===== src/rtl/rvc_fetch_align_pkg.sv =====
// rtl/rvc_fetch_align_pkg.sv - shared fetch state encoding, NOP and RVC length test
package rvc_fetch_align_pkg;

    typedef enum logic [1:0] {
        ST_IDLE   = 2'd0,
        ST_FIRST  = 2'd1,
        ST_SECOND = 2'd2
    } fetch_state_e;

    localparam logic [31:0] DEFAULT_NOP_INST = 32'h0000_0013;

    // A parcel is compressed unless its two lsbs are both set
    function automatic logic is_rvc(input logic [1:0] lsb);
        return lsb != 2'b11;
    endfunction

endpackage


===== src/rtl/rvc_fetch_align.sv =====
// rtl/rvc_fetch_align.sv - halfword-aligned fetch with one-word line buffer and straddle handling
module rvc_fetch_align
    import rvc_fetch_align_pkg::*;
#(
    parameter logic [31:0] NOP_INST = DEFAULT_NOP_INST
) (
    input  logic        clk,
    input  logic        rst_n,
    input  logic        fetch_en,
    input  logic [31:0] fetch_pc,
    input  logic        flush,
    output logic        core_stall,
    output logic [31:0] inst,
    output logic        inst_is_c,
    output logic        ic_read,
    output logic [29:0] ic_addr,
    input  logic [31:0] ic_rdata,
    input  logic        ic_stall
);

    fetch_state_e state, state_nxt;

    logic        buf_valid;
    logic [29:0] buf_addr;
    logic [31:0] buf_data;
    logic [15:0] hold_lo;

    logic [29:0] pc_word;
    logic        hit;
    logic [31:0] word_src;
    logic        src_avail;
    logic [15:0] half;
    logic        half_is_c;
    logic        save_hold;
    logic        accept;

    assign pc_word   = fetch_pc[31:2];
    // flush must kill a hit in the same cycle so stale code is never issued
    assign hit       = buf_valid & ~flush & (buf_addr == pc_word);
    assign word_src  = hit ? buf_data : ic_rdata;
    assign src_avail = hit | ~ic_stall;
    assign half      = fetch_pc[1] ? word_src[31:16] : word_src[15:0];
    assign half_is_c = is_rvc(half[1:0]);
    assign accept    = ic_read & ~ic_stall;

    // Fetch sequencing and output selection
    always_comb begin
        state_nxt  = state;
        core_stall = 1'b1;
        inst       = NOP_INST;
        inst_is_c  = 1'b0;
        ic_read    = 1'b0;
        ic_addr    = '0;
        save_hold  = 1'b0;
        case (state)
            ST_IDLE: begin
                state_nxt = ST_FIRST;
            end
            ST_FIRST: begin
                if (!fetch_en) begin
                    core_stall = 1'b0;
                end else begin
                    ic_read = ~hit;
                    ic_addr = pc_word;
                    if (src_avail) begin
                        if (fetch_pc[1] && !half_is_c) begin
                            // 32-bit instruction crosses into the next word
                            save_hold = 1'b1;
                            state_nxt = ST_SECOND;
                        end else begin
                            core_stall = 1'b0;
                            inst_is_c  = half_is_c;
                            if (!fetch_pc[1] && !half_is_c) begin
                                inst = word_src;
                            end else begin
                                inst = {16'b0, half};
                            end
                        end
                    end
                end
            end
            ST_SECOND: begin
                // Upper half always comes from the cache, never the buffer
                ic_read = 1'b1;
                ic_addr = pc_word + 30'd1;
                if (!ic_stall) begin
                    core_stall = 1'b0;
                    inst       = {ic_rdata[15:0], hold_lo};
                    state_nxt  = ST_FIRST;
                end
            end
            default: begin
                state_nxt = ST_IDLE;
            end
        endcase
    end

    // State register
    always_ff @(posedge clk or negedge rst_n) begin
        if (!rst_n) begin
            state <= ST_IDLE;
        end else begin
            state <= state_nxt;
        end
    end

    // Line buffer: a fresh cache word wins over a same-cycle flush
    always_ff @(posedge clk or negedge rst_n) begin
        if (!rst_n) begin
            buf_valid <= 1'b0;
            buf_addr  <= '0;
            buf_data  <= '0;
        end else if (accept) begin
            buf_valid <= 1'b1;
            buf_addr  <= ic_addr;
            buf_data  <= ic_rdata;
        end else if (flush) begin
            buf_valid <= 1'b0;
        end
    end

    // Low half of a straddling instruction, captured on leaving FIRST
    always_ff @(posedge clk or negedge rst_n) begin
        if (!rst_n) begin
            hold_lo <= '0;
        end else if (save_hold) begin
            hold_lo <= half;
        end
    end

endmodule


===== config.mk =====
export PLATFORM = ihp-sg13g2
export DESIGN_NAME = rvc_fetch_align
export DESIGN_NICKNAME = d
export VERILOG_FILES = /design/src/rtl/rvc_fetch_align_pkg.sv /design/src/rtl/rvc_fetch_align.sv
export SDC_FILE = /design/constraint.sdc
export NUM_CORES = 1
export LEC_CHECK = 0
export BUFFER_PORTS_ARGS = -buffer_cell sg13g2_buf_4
export CAP_MARGIN = 5
export CORE_MARGIN = 20
export CORE_UTILIZATION = 61
export DETAILED_ROUTE_END_ITERATION = 12
export PLACE_DENSITY = 0.88
export SLEW_MARGIN = 10
export SYNTH_ARGS = -nofsm -noshare
export SYNTH_HDL_FRONTEND = slang
export SYNTH_SLANG_ARGS = --single-unit

===== constraint.sdc =====
create_clock -name clk -period 2.6 [get_ports clk]
set_input_delay 0.26 -clock clk [delete_from_list [all_inputs] [get_ports clk]]
set_output_delay 0.26 -clock clk [all_outputs]
set_load 0.005 [all_outputs]

===== ihp-sg13g2_excerpts/config.mk =====
# From ihp-sg13g2/config.mk (excerpt)
# A value set with ?= is a default, which the design's own settings replace.
export DONT_USE_CELLS += \
sg13g2_lgcp_1 \
sg13g2_sighold \
sg13g2_slgcp_1 \
sg13g2_dfrbp_2
export IO_PLACER_V ?= Metal2
export IO_PLACER_H ?= Metal3
export CORE_MARGIN ?= 17.5
export PLACE_DENSITY ?= 0.65
export MIN_ROUTING_LAYER    ?= Metal2
export MAX_ROUTING_LAYER    ?= Metal5

===== ihp-sg13g2_excerpts/tech.lef =====
# From ihp-sg13g2/lef/sg13g2_tech.lef (excerpt)
LAYER Metal1
  TYPE ROUTING ;
  DIRECTION HORIZONTAL ;
  PITCH 0.42 ;
  WIDTH 0.16 ;
END Metal1
LAYER Metal2
  TYPE ROUTING ;
  DIRECTION VERTICAL ;
  PITCH 0.48 ;
  WIDTH 0.20 ;
END Metal2
LAYER Metal3
  TYPE ROUTING ;
  DIRECTION HORIZONTAL ;
  PITCH 0.42 ;
  WIDTH 0.20 ;
END Metal3
LAYER Metal4
  TYPE ROUTING ;
  DIRECTION VERTICAL ;
  PITCH 0.48 ;
  WIDTH 0.20 ;
END Metal4
LAYER Metal5
  TYPE ROUTING ;
  DIRECTION HORIZONTAL ;
  PITCH 0.42 ;
  WIDTH 0.20 ;
END Metal5
# From ihp-sg13g2/lef/sg13g2_stdcell.lef (excerpt)
SITE CoreSite
  CLASS CORE ;
  SIZE 0.48 BY 3.78 ;
END CoreSite

===== ihp-sg13g2_excerpts/setRC.tcl =====
# From ihp-sg13g2/setRC.tcl (excerpt)
# Resistance in kohm and capacitance in pF, per um of wire. Final timing uses extracted values instead.
set_layer_rc -layer Metal2 -resistance 2.53519E-03 -capacitance 1.69121E-04
set_layer_rc -layer Metal3 -resistance 1.54329E-03 -capacitance 1.82832E-04
set_layer_rc -layer Metal4 -resistance 6.31424E-04 -capacitance 1.66454E-04
set_layer_rc -layer Metal5 -resistance 6.84051E-04 -capacitance 8.57431E-05
set_wire_rc -signal -resistance 2.07259E-03 -capacitance 1.73072E-04
set_wire_rc -clock -resistance 2.48603E-03 -capacitance 1.44812E-04

===== ihp-sg13g2_excerpts/cells.lib =====
/* Excerpt of the cell library that the flow read, with its values unchanged. It holds, for a
   selection of cell families, the type with the most instances after synthesis. It also covers part
   of the worst setup path after layout. Delay tables are given for some arcs of that path, cut to
   the rows and columns near its slews and loads. Of an arc's conditions, only those that set its
   delay on the path are kept. Other cells, attributes and tables are omitted. */
/* ihp-sg13g2/lib/sg13g2_stdcell_typ_1p20V_25C.lib */
library (sg13g2_stdcell_typ_1p20V_25C) {
  delay_model : table_lookup;
  capacitive_load_unit (1,pf);
  leakage_power_unit : "1pW";
  time_unit : "1ns";
  voltage_unit : "1V";
  nom_temperature : 25;
  nom_voltage : 1.2;
  operating_conditions (sg13g2_stdcell_typ_1p20V_25C) {
    process : 1;
    temperature : 25;
    voltage : 1.2;
  }
  lu_table_template (TIMING_DELAY_7x7ds1) {
    variable_1 : input_net_transition;
    variable_2 : total_output_net_capacitance;
  }
  cell (sg13g2_a21o_1) {
    area : 12.7008;
    cell_leakage_power : 158.296;
    pin (X) {
      direction : "output";
      function : "((A1*A2)+B1)";
    }
    pin (A1) {
      direction : "input";
      capacitance : 0.00271758;
    }
    pin (A2) {
      direction : "input";
      capacitance : 0.00280734;
    }
    pin (B1) {
      direction : "input";
      capacitance : 0.00263163;
    }
  }
  cell (sg13g2_and2_1) {
    area : 9.072;
    cell_leakage_power : 137.61;
    pin (X) {
      direction : "output";
      function : "(A*B)";
      timing () {
        related_pin : "B";
        timing_sense : positive_unate;
        timing_type : combinational;
        cell_rise (TIMING_DELAY_7x7ds1) {
          index_1 ("0.174, 0.3294");
          index_2 ("0.039, 0.0648");
          values ( \
            "0.237393, 0.309169", \
            "0.270243, 0.341977" \
          );
        }
      }
    }
    pin (A) {
      direction : "input";
      capacitance : 0.00254256;
    }
    pin (B) {
      direction : "input";
      capacitance : 0.00253612;
    }
  }
  cell (sg13g2_dfrbpq_1) {
    area : 48.9888;
    cell_leakage_power : 510.516;
    pin (Q) {
      direction : "output";
      function : "IQ";
      timing () {
        related_pin : "CLK";
        timing_sense : non_unate;
        timing_type : rising_edge;
        cell_rise (TIMING_DELAY_7x7ds1) {
          index_1 ("0.0186, 0.0966");
          index_2 ("0.001, 0.0234, 0.039");
          values ( \
            "0.156312, 0.221556, 0.264872", \
            "0.193883, 0.259702, 0.303134" \
          );
        }
      }
    }
    pin (CLK) {
      direction : "input";
      capacitance : 0.00276968;
    }
    pin (D) {
      direction : "input";
      capacitance : 0.00141962;
    }
    pin (RESET_B) {
      direction : "input";
      capacitance : 0.00508666;
    }
    ff (IQ,IQN) {
      clear : "RESET_B'";
      clocked_on : "CLK";
      next_state : "D";
    }
  }
  cell (sg13g2_mux2_1) {
    area : 18.144;
    cell_leakage_power : 246.339;
    pin (X) {
      direction : "output";
      function : "(!S*A0)+(S*A1)";
    }
    pin (A0) {
      direction : "input";
      capacitance : 0.00278055;
    }
    pin (A1) {
      direction : "input";
      capacitance : 0.00288461;
    }
    pin (S) {
      direction : "input";
      capacitance : 0.00505031;
    }
  }
  cell (sg13g2_mux4_1) {
    area : 38.1024;
    pin (X) {
      direction : "output";
      function : "(A0*(!S0*!S1))+(A1*(S0*!S1))+(A2*(!S0*S1))+(A3*(S0*S1))";
      timing () {
        related_pin : "S0";
        timing_sense : negative_unate;
        timing_type : combinational;
        when : "(A2 * !A3 * S1)";
        cell_fall (TIMING_DELAY_7x7ds1) {
          index_1 ("0.0186, 0.0966, 0.174, 0.3294");
          index_2 ("0.001, 0.0234, 0.039");
          values ( \
            "0.194835, 0.275779, 0.316005", \
            "0.234428, 0.315231, 0.355565", \
            "0.259685, 0.3404, 0.380296", \
            "0.296848, 0.377372, 0.417106" \
          );
        }
      }
    }
    pin (A0) {
      direction : "input";
      capacitance : 0.0027824;
    }
    pin (A1) {
      direction : "input";
      capacitance : 0.00275974;
    }
    pin (A2) {
      direction : "input";
      capacitance : 0.00278105;
    }
    pin (A3) {
      direction : "input";
      capacitance : 0.00284281;
    }
    pin (S0) {
      direction : "input";
      capacitance : 0.00824878;
    }
    pin (S1) {
      direction : "input";
      capacitance : 0.00501805;
    }
  }
  cell (sg13g2_nand4_1) {
    area : 10.8864;
    pin (Y) {
      direction : "output";
      function : "!(A*B*C*D)";
      timing () {
        related_pin : "D";
        timing_sense : negative_unate;
        timing_type : combinational;
        cell_fall (TIMING_DELAY_7x7ds1) {
          index_1 ("0.0966, 0.174");
          index_2 ("0.001, 0.0234");
          values ( \
            "0.108794, 0.289985", \
            "0.1265, 0.313436" \
          );
        }
      }
    }
    pin (A) {
      direction : "input";
      capacitance : 0.00287103;
    }
    pin (B) {
      direction : "input";
      capacitance : 0.00301034;
    }
    pin (C) {
      direction : "input";
      capacitance : 0.00302907;
    }
    pin (D) {
      direction : "input";
      capacitance : 0.00299934;
    }
  }
  cell (sg13g2_nor4_1) {
    area : 10.8864;
    pin (Y) {
      direction : "output";
      function : "!(A+B+C+D)";
      timing () {
        related_pin : "B";
        timing_sense : negative_unate;
        timing_type : combinational;
        cell_rise (TIMING_DELAY_7x7ds1) {
          index_1 ("0.0186, 0.0966, 0.174");
          index_2 ("0.001, 0.0234");
          values ( \
            "0.110973, 0.377816", \
            "0.136035, 0.404107", \
            "0.152795, 0.425111" \
          );
        }
      }
    }
    pin (A) {
      direction : "input";
      capacitance : 0.00298675;
    }
    pin (B) {
      direction : "input";
      capacitance : 0.003003;
    }
    pin (C) {
      direction : "input";
      capacitance : 0.00297233;
    }
    pin (D) {
      direction : "input";
      capacitance : 0.00283259;
    }
  }
  cell (sg13g2_o21ai_1) {
    area : 9.072;
    cell_leakage_power : 126.64;
    pin (Y) {
      direction : "output";
      function : "!((A1+A2)*B1)";
    }
    pin (A1) {
      direction : "input";
      capacitance : 0.00337155;
    }
    pin (A2) {
      direction : "input";
      capacitance : 0.0033406;
    }
    pin (B1) {
      direction : "input";
      capacitance : 0.00320963;
    }
  }
  cell (sg13g2_xnor2_1) {
    area : 14.5152;
    pin (Y) {
      direction : "output";
      function : "!(A^B)";
      timing () {
        related_pin : "B";
        timing_sense : non_unate;
        timing_type : combinational;
        cell_rise (TIMING_DELAY_7x7ds1) {
          index_1 ("0.0186, 0.0966, 0.174");
          index_2 ("0.001, 0.0234, 0.039");
          values ( \
            "0.04714, 0.18021, 0.270233", \
            "0.0754391, 0.216223, 0.306536", \
            "0.0931871, 0.250497, 0.341779" \
          );
        }
      }
    }
    pin (A) {
      direction : "input";
      capacitance : 0.00562179;
    }
    pin (B) {
      direction : "input";
      capacitance : 0.00508831;
    }
  }
}

Yosys cells after proc, flatten, opt, wreduce, memory -nomap -nowiden
Index checks and enable logic that the tools add are counted.

storage, ports and cells
  bits of input ports = 69
  bits in registers = 81
  RAM bits = 0
  memories kept = 0
  output and inout bits = 65
  memory bits (read-only) = 0
  word-level logic and storage cells = 59
  bits in latches = 0

cells by class
  shifts and indexed selects = 0
  muxes and demuxes = 31
  $lt $le $gt $ge = 0
  equality and inequality tests = 8
  multipliers = 0
  reduce and logical (&&, ||, !) cells = 7
  $add $sub $neg = 1
  bitwise gates (word level) = 7
  div/mod/pow operators = 0

operators with widths
  cell                                                                   count
  32-bit two-way mux                                                     6
  32-bit case mux with 2 select lines                                    1
  30-bit case mux with 2 select lines                                    1
  30-bit by 1-bit adder with 30-bit output, second input constant        1
  30-bit equality test                                                   1
  30-bit two-way mux                                                     1
  16-bit two-way mux                                                     1
  1-bit two-way mux                                                      14
  2-bit != test, second input constant                                   5
  2-bit two-way mux                                                      4
  2-bit case mux with 3 select lines                                     1
  1-bit case mux with 2 select lines                                     2
  4-bit AND reduction                                                    1
  1-bit AND                                                              3
  1-bit inverter                                                         3
  2-bit by 1-bit equality test with 1-bit output, second input constant  1
  2-bit equality test, second input constant                             1
  1-bit logical AND                                                      2
  1-bit logical NOT                                                      2
  2-bit logical NOT                                                      1
  2-bit nonzero test                                                     1
  1-bit OR                                                               1

Logic depth before layout (Yosys ltp)
  depth after elaboration = 13
  depth in mapped cells = 10
  gate-level depth less buffers = 6

Least setup slack after synthesis
OpenSTA, ideal clock, no wires.

  kind = input-to-output
  start = input port fetch_pc[12]
  end = output port inst[10]
  path slack = 0.866 ns
  stages = 9
  data arrival time = 1.474 ns
  required time = 2.340 ns
  path buffers = 3
  cells stage by stage = buf_4 > xnor2_1 > nand4_1 > nor4_1 > and2_1 > buf_2 > buf_8 > mux4_1 > a21o_1

on the way
  cells in the longest elaborated chain, start to end = 12
  elaborated cells between the ends (all ways) = 14
  classes of those cells = eq/ne (2); mux (7); bitwise (2); reduce/logical (3)

RTL lines
  what                                   RTL line                                      RTL
  start: declaration                     rvc_fetch_align.sv:10                         input logic [31:0] fetch_pc,
  30-bit equality test *                 rvc_fetch_align.sv:39                         assign hit = buf_valid & ~flush & (buf_addr == pc_word);
  1-bit AND *                            rvc_fetch_align.sv:39
  32-bit two-way mux                     rvc_fetch_align.sv:40                         assign word_src = hit ? buf_data : ic_rdata;
  16-bit two-way mux                     rvc_fetch_align.sv:42                         assign half = fetch_pc[1] ? word_src[31:16] : word_src[15:0];
  2-bit != test                          rvc_fetch_align_pkg.sv:14                     return lsb != 2'b11;
  1-bit logical NOT                      rvc_fetch_align.sv:66, rvc_fetch_align.sv:73
  1-bit logical AND                      rvc_fetch_align.sv:73                         if (!fetch_pc[1] && !half_is_c) begin
  32-bit two-way mux                     rvc_fetch_align.sv:73
  32-bit two-way mux                     rvc_fetch_align.sv:66                         if (fetch_pc[1] && !half_is_c) begin
  32-bit two-way mux *                   rvc_fetch_align.sv:65                         if (src_avail) begin
  32-bit two-way mux *                   rvc_fetch_align.sv:60                         if (!fetch_en) begin
  32-bit case mux with 2 select lines *  rvc_fetch_align.sv:55                         case (state)
  end: declaration                       rvc_fetch_align.sv:13                         output logic [31:0] inst,

Every way passes the cells marked *; elsewhere a longest branch is shown, timed or not.

Worst setup path after layout
  start = register buf_addr[18]
  end = output port inst[12]

on the way
  cells in the longest elaborated chain, start to end = 12
  elaborated cells between the ends (all ways) = 14
  classes of those cells = eq/ne (2); mux (7); bitwise (2); reduce/logical (3)

RTL lines
  what                                   RTL line                                      RTL
  start: declaration                     rvc_fetch_align.sv:24                         logic [29:0] buf_addr;
  start signal: assignment               rvc_fetch_align.sv:115                        buf_addr <= ic_addr;
  30-bit equality test *                 rvc_fetch_align.sv:39
  1-bit AND *                            rvc_fetch_align.sv:39
  32-bit two-way mux                     rvc_fetch_align.sv:40
  16-bit two-way mux                     rvc_fetch_align.sv:42
  2-bit != test                          rvc_fetch_align_pkg.sv:14
  1-bit logical NOT                      rvc_fetch_align.sv:66, rvc_fetch_align.sv:73
  1-bit logical AND                      rvc_fetch_align.sv:73
  32-bit two-way mux                     rvc_fetch_align.sv:73
  32-bit two-way mux                     rvc_fetch_align.sv:66
  32-bit two-way mux *                   rvc_fetch_align.sv:65
  32-bit two-way mux *                   rvc_fetch_align.sv:60
  32-bit case mux with 2 select lines *  rvc_fetch_align.sv:55

Marked as above.

The excerpt's cells in the synthesized netlist
cells by type
  cell                           count  total area (µm²)
  mux2_1                         87     1578.5
  dfrbpq_1                       81     3968.1
  o21ai_1                        49     444.5
  a21o_1                         38     482.6
  and2_1                         34     308.4
  xnor2_1                        30     435.5
  nand4_1                        25     272.2
  mux4_1                         15     571.5
  nor4_1                         9      98.0
  types not in the excerpt (26)  228    2481.9
  all cells                      596    10641.3

Worst setup path after layout, arc by arc
Loads are pin plus wire capacitance. Wire resistance can move a delay away from a plain table lookup.

start of the path
  kind = reg-to-output
  clock arrival at the launching flip-flop = 0.3280 ns

arc by arc
  cell      arc       transitions   input wire delay (ns)  input transition (ns)  fanout  load capacitance (pF)  arc delay (ns)
  dfrbpq_1  CLK to Q  rise to rise  0.0000                 0.0326                 2       0.0114                 0.1934
  xnor2_1   B to Y    rise to rise  0.0002                 0.0556                 2       0.0155                 0.1489
  nand4_1   D to Y    rise to fall  0.0002                 0.1544                 1       0.0062                 0.1648
  nor4_1    B to Y    fall to rise  0.0001                 0.1146                 2       0.0112                 0.2620
  and2_1    B to X    rise to rise  0.0002                 0.2413                 7       0.0575                 0.3025
  buf_2     A to X    rise to rise  0.0008                 0.2392                 8       0.0755                 0.2461
  mux4_1    S0 to X   rise to fall  0.0017                 0.1607                 2       0.0147                 0.3045
  a21o_1    A2 to X   fall to fall  0.0003                 0.0765                 1       0.0084                 0.1453
  buf_4     A to X    fall to fall  0.0001                 0.0422                 1       0.0116                 0.0811

end of the path
  data arrival time = 2.1804 ns
  required time = 2.3400 ns
  path slack = 0.1596 ns

==> results.ini <==
[outcome]
status=complete, but fails checks
violations=max-fanout violations

[synthesis]
yosysSeqAreaShare_pct=37.3
synth_flop_cell=dfrbpq_1
synth_area_per_cell_sq_um=17.9
syn_inst=596
synth_common_cells=87 x mux2_1, 81 x dfrbpq_1, 49 x o21ai_1
yosysWarnings=1
yosysMostFrequentCell=mux2_1
synthTopCellsByArea=dfrbpq_1 37%, mux2_1 15%, mux4_1 5.4%
syn-num-nets=665
synth_cell_types=35
synth_top_area_cell=dfrbpq_1
ys_seq_elements=81
synth_area_sq_mm=0.0106
yosysTopAreaCellShare_pct=37.3

[worst_setup_path]
r2r-start=buf_addr[25]
crit_fanout=8
startpoint_type=flop
cp_slowest_stage_delay_ns=0.30
crit_family=simple AND/OR/NAND/NOR gates
crit_path_start=buf_addr[18]
path_cells=xnor2_1, nand4_1, nor4_1, and2_1, buf_2, mux4_1, a21o_1, buf_4
crit_slowest_cell=and2_1
critPathBufInv=2
crit_type=flop to output pin
crit_arrival_ns=2.18
critPathRequiredTime_ns=2.34
crit_path_end_kind=output pin

[clock_network]
path_clk_slew_ns=0.04
ctsHoldBuffers=0
clk_latency_ns=0.33
cts_tree=done
htreeDepth=4
cts-root-buf=buf_4
postCtsSetupBuffers=0
cts-buffers-inserted=17
cts.path.max_buffers=2
cts_resized=0
clock-sinks=81

[placed_design]
dp.cells=737
gp_congestion=0.538
place_area_sq_mm=0.0122
pre_cts_slack_ns=0.372
port_buffers=132
post-dp-hpwl_um=19600

[final_layout]
utilization_pct=74.8
n_antenna_cell=0
fillers=693
final_area_sq_mm=0.0126
stdcell_count=769
fin_nets=825
area_growth_pct=18.7
drive_gt1_share_pct=20.9

[drt]
via_per_inst=6.92
metal2Wirelength_um=12600
routed-wl-metal4_um=1340
metal3_length_um=10400
detailedRoute.firstPassIterationCount=5
wire_per_inst_um=31.8
drc=0
drt-initial-drc-count=363
vias=5323
totalWireLength_um=24500
ant_nets=0

[pwr]
ir_worst_vdd_uv=4350
p_leak_nw=374
power.total_mw=3.39
power_density_mw_per_mm2=269

[sta]
worst_pin_slew_ns=0.510
finalHoldViolations=0
whs_ns=0.126
fin_worst_skew_ns=0.00492
setup_tns_ns=0
post-route-min-period_ns=2.44
period_share_pct=93.9
rsz0062_at_grt=no
fin_ws_ns=0.160
drv_fanout=1
maxSlewViolCount=0
max_slew_margin_pct=79.6
finalSetupViolCount=0
fmax_mhz=410

[global_routing]
grt_pass1_vias=5425
grt_remaining_overflow=0
grt_max_degree=17
grt_pass1_wl_um=38000
antenna_found_initial=0
grtUsageTotal_pct=11.3

[hold_path]
min_from=ic_rdata[9]
hold_path.class=primary input to flop

[floorplan]
die_h_um=172
taps=0
die_area_sq_mm=0.0296
rows=34
io_pins=134
core_area_sq_mm=0.0169
start_util_pct=63.0
dieWidth_um=172

[flow_run]
drv_cap=0

[registers in the layout, indices dropped and copies added, names as in the netlist]
name,cells
buf_valid,1
buf_addr,30
state,2
hold_lo,16
buf_data,32
[per-layer routing]
metal | global-route usage (%) | up-vias | part of all wire (%)
Metal1 | - | 2557 | -
Metal2 | 29.3 | 2544 | 52
Metal3 | 16.7 | 216 | 43
Metal4 | 0.623 | 6 | 5.5
Metal5 | 0 | - | 0.13
[kinds of logic (layout without fill, tap and decap cells)]
logic type	Yosys count	after routing	synth area share (%)
muxes	102	102	20.2
buffers and inverters	81	254	9.50
and+or+nand+nor	172	172	15.6
DFF	81	81	37.3
xor gates and xnor gates	37	37	5.05
AOI/OAI and AO/OA	123	123	12.4
[layout by cell type, fill, tap and decap left out, types with 8 or more instances in the layout]
cell,n
nor4_1,9
xnor2_1,30
a21oi_1,21
a221oi_1,8
o21ai_1,49
mux4_1,15
and3_1,9
mux2_1,87
nand4_1,25
a21o_1,38
nand2_1,30
and2_1,34
buf_4,133
buf_1,59
inv_1,41
dfrbpq_1,81
nand3_1,18
buf_8,16
nor2_1,16
[worst paths after layout]
| kind | slack, ns | cells past startpoint | end |
|---|---|---|---|
| setup / recovery | 0.16 | 8 | inst[12] |
| hold / removal | 0.13 | 2 | buf_data[9] |
| setup reg to reg | 0.60 | 7 | hold_lo[3] |
| hold reg to reg | 0.31 | 2 | buf_addr[20] |
| max in group asynchronous | 1.72 | 4 | buf_data[18] |
| min in group asynchronous | 0.29 | 2 | buf_addr[20] |
[power by group]
part / switching [mW] / total [mW] / internal, mW
sequential: 0.0892 / 2.03 / 1.94
combinational: 0.241 / 0.529 / 0.287
clock: 0.358 / 0.839 / 0.481
[worst reg2reg max path: stages (launching register included)]
cell	delay (ns)
dfrbpq_1	0.20
xnor2_1	0.15
nand4_1	0.22
nor4_2	0.29
nand3_1	0.18
a21oi_1	0.38
buf_2	0.26
mux2_1	0.19
[final cells by class]
cell class	count	area, sq um	area share, %
clock buffers	17	392	3.10
clock inverters	15	81.6	0.646
inverters	26	142	1.12
multi-input cells	434	5660	44.8
flip-flops and latches	81	3970	31.4
repair buffers	196	2390	18.9
(Power assumes the default switching activity.)
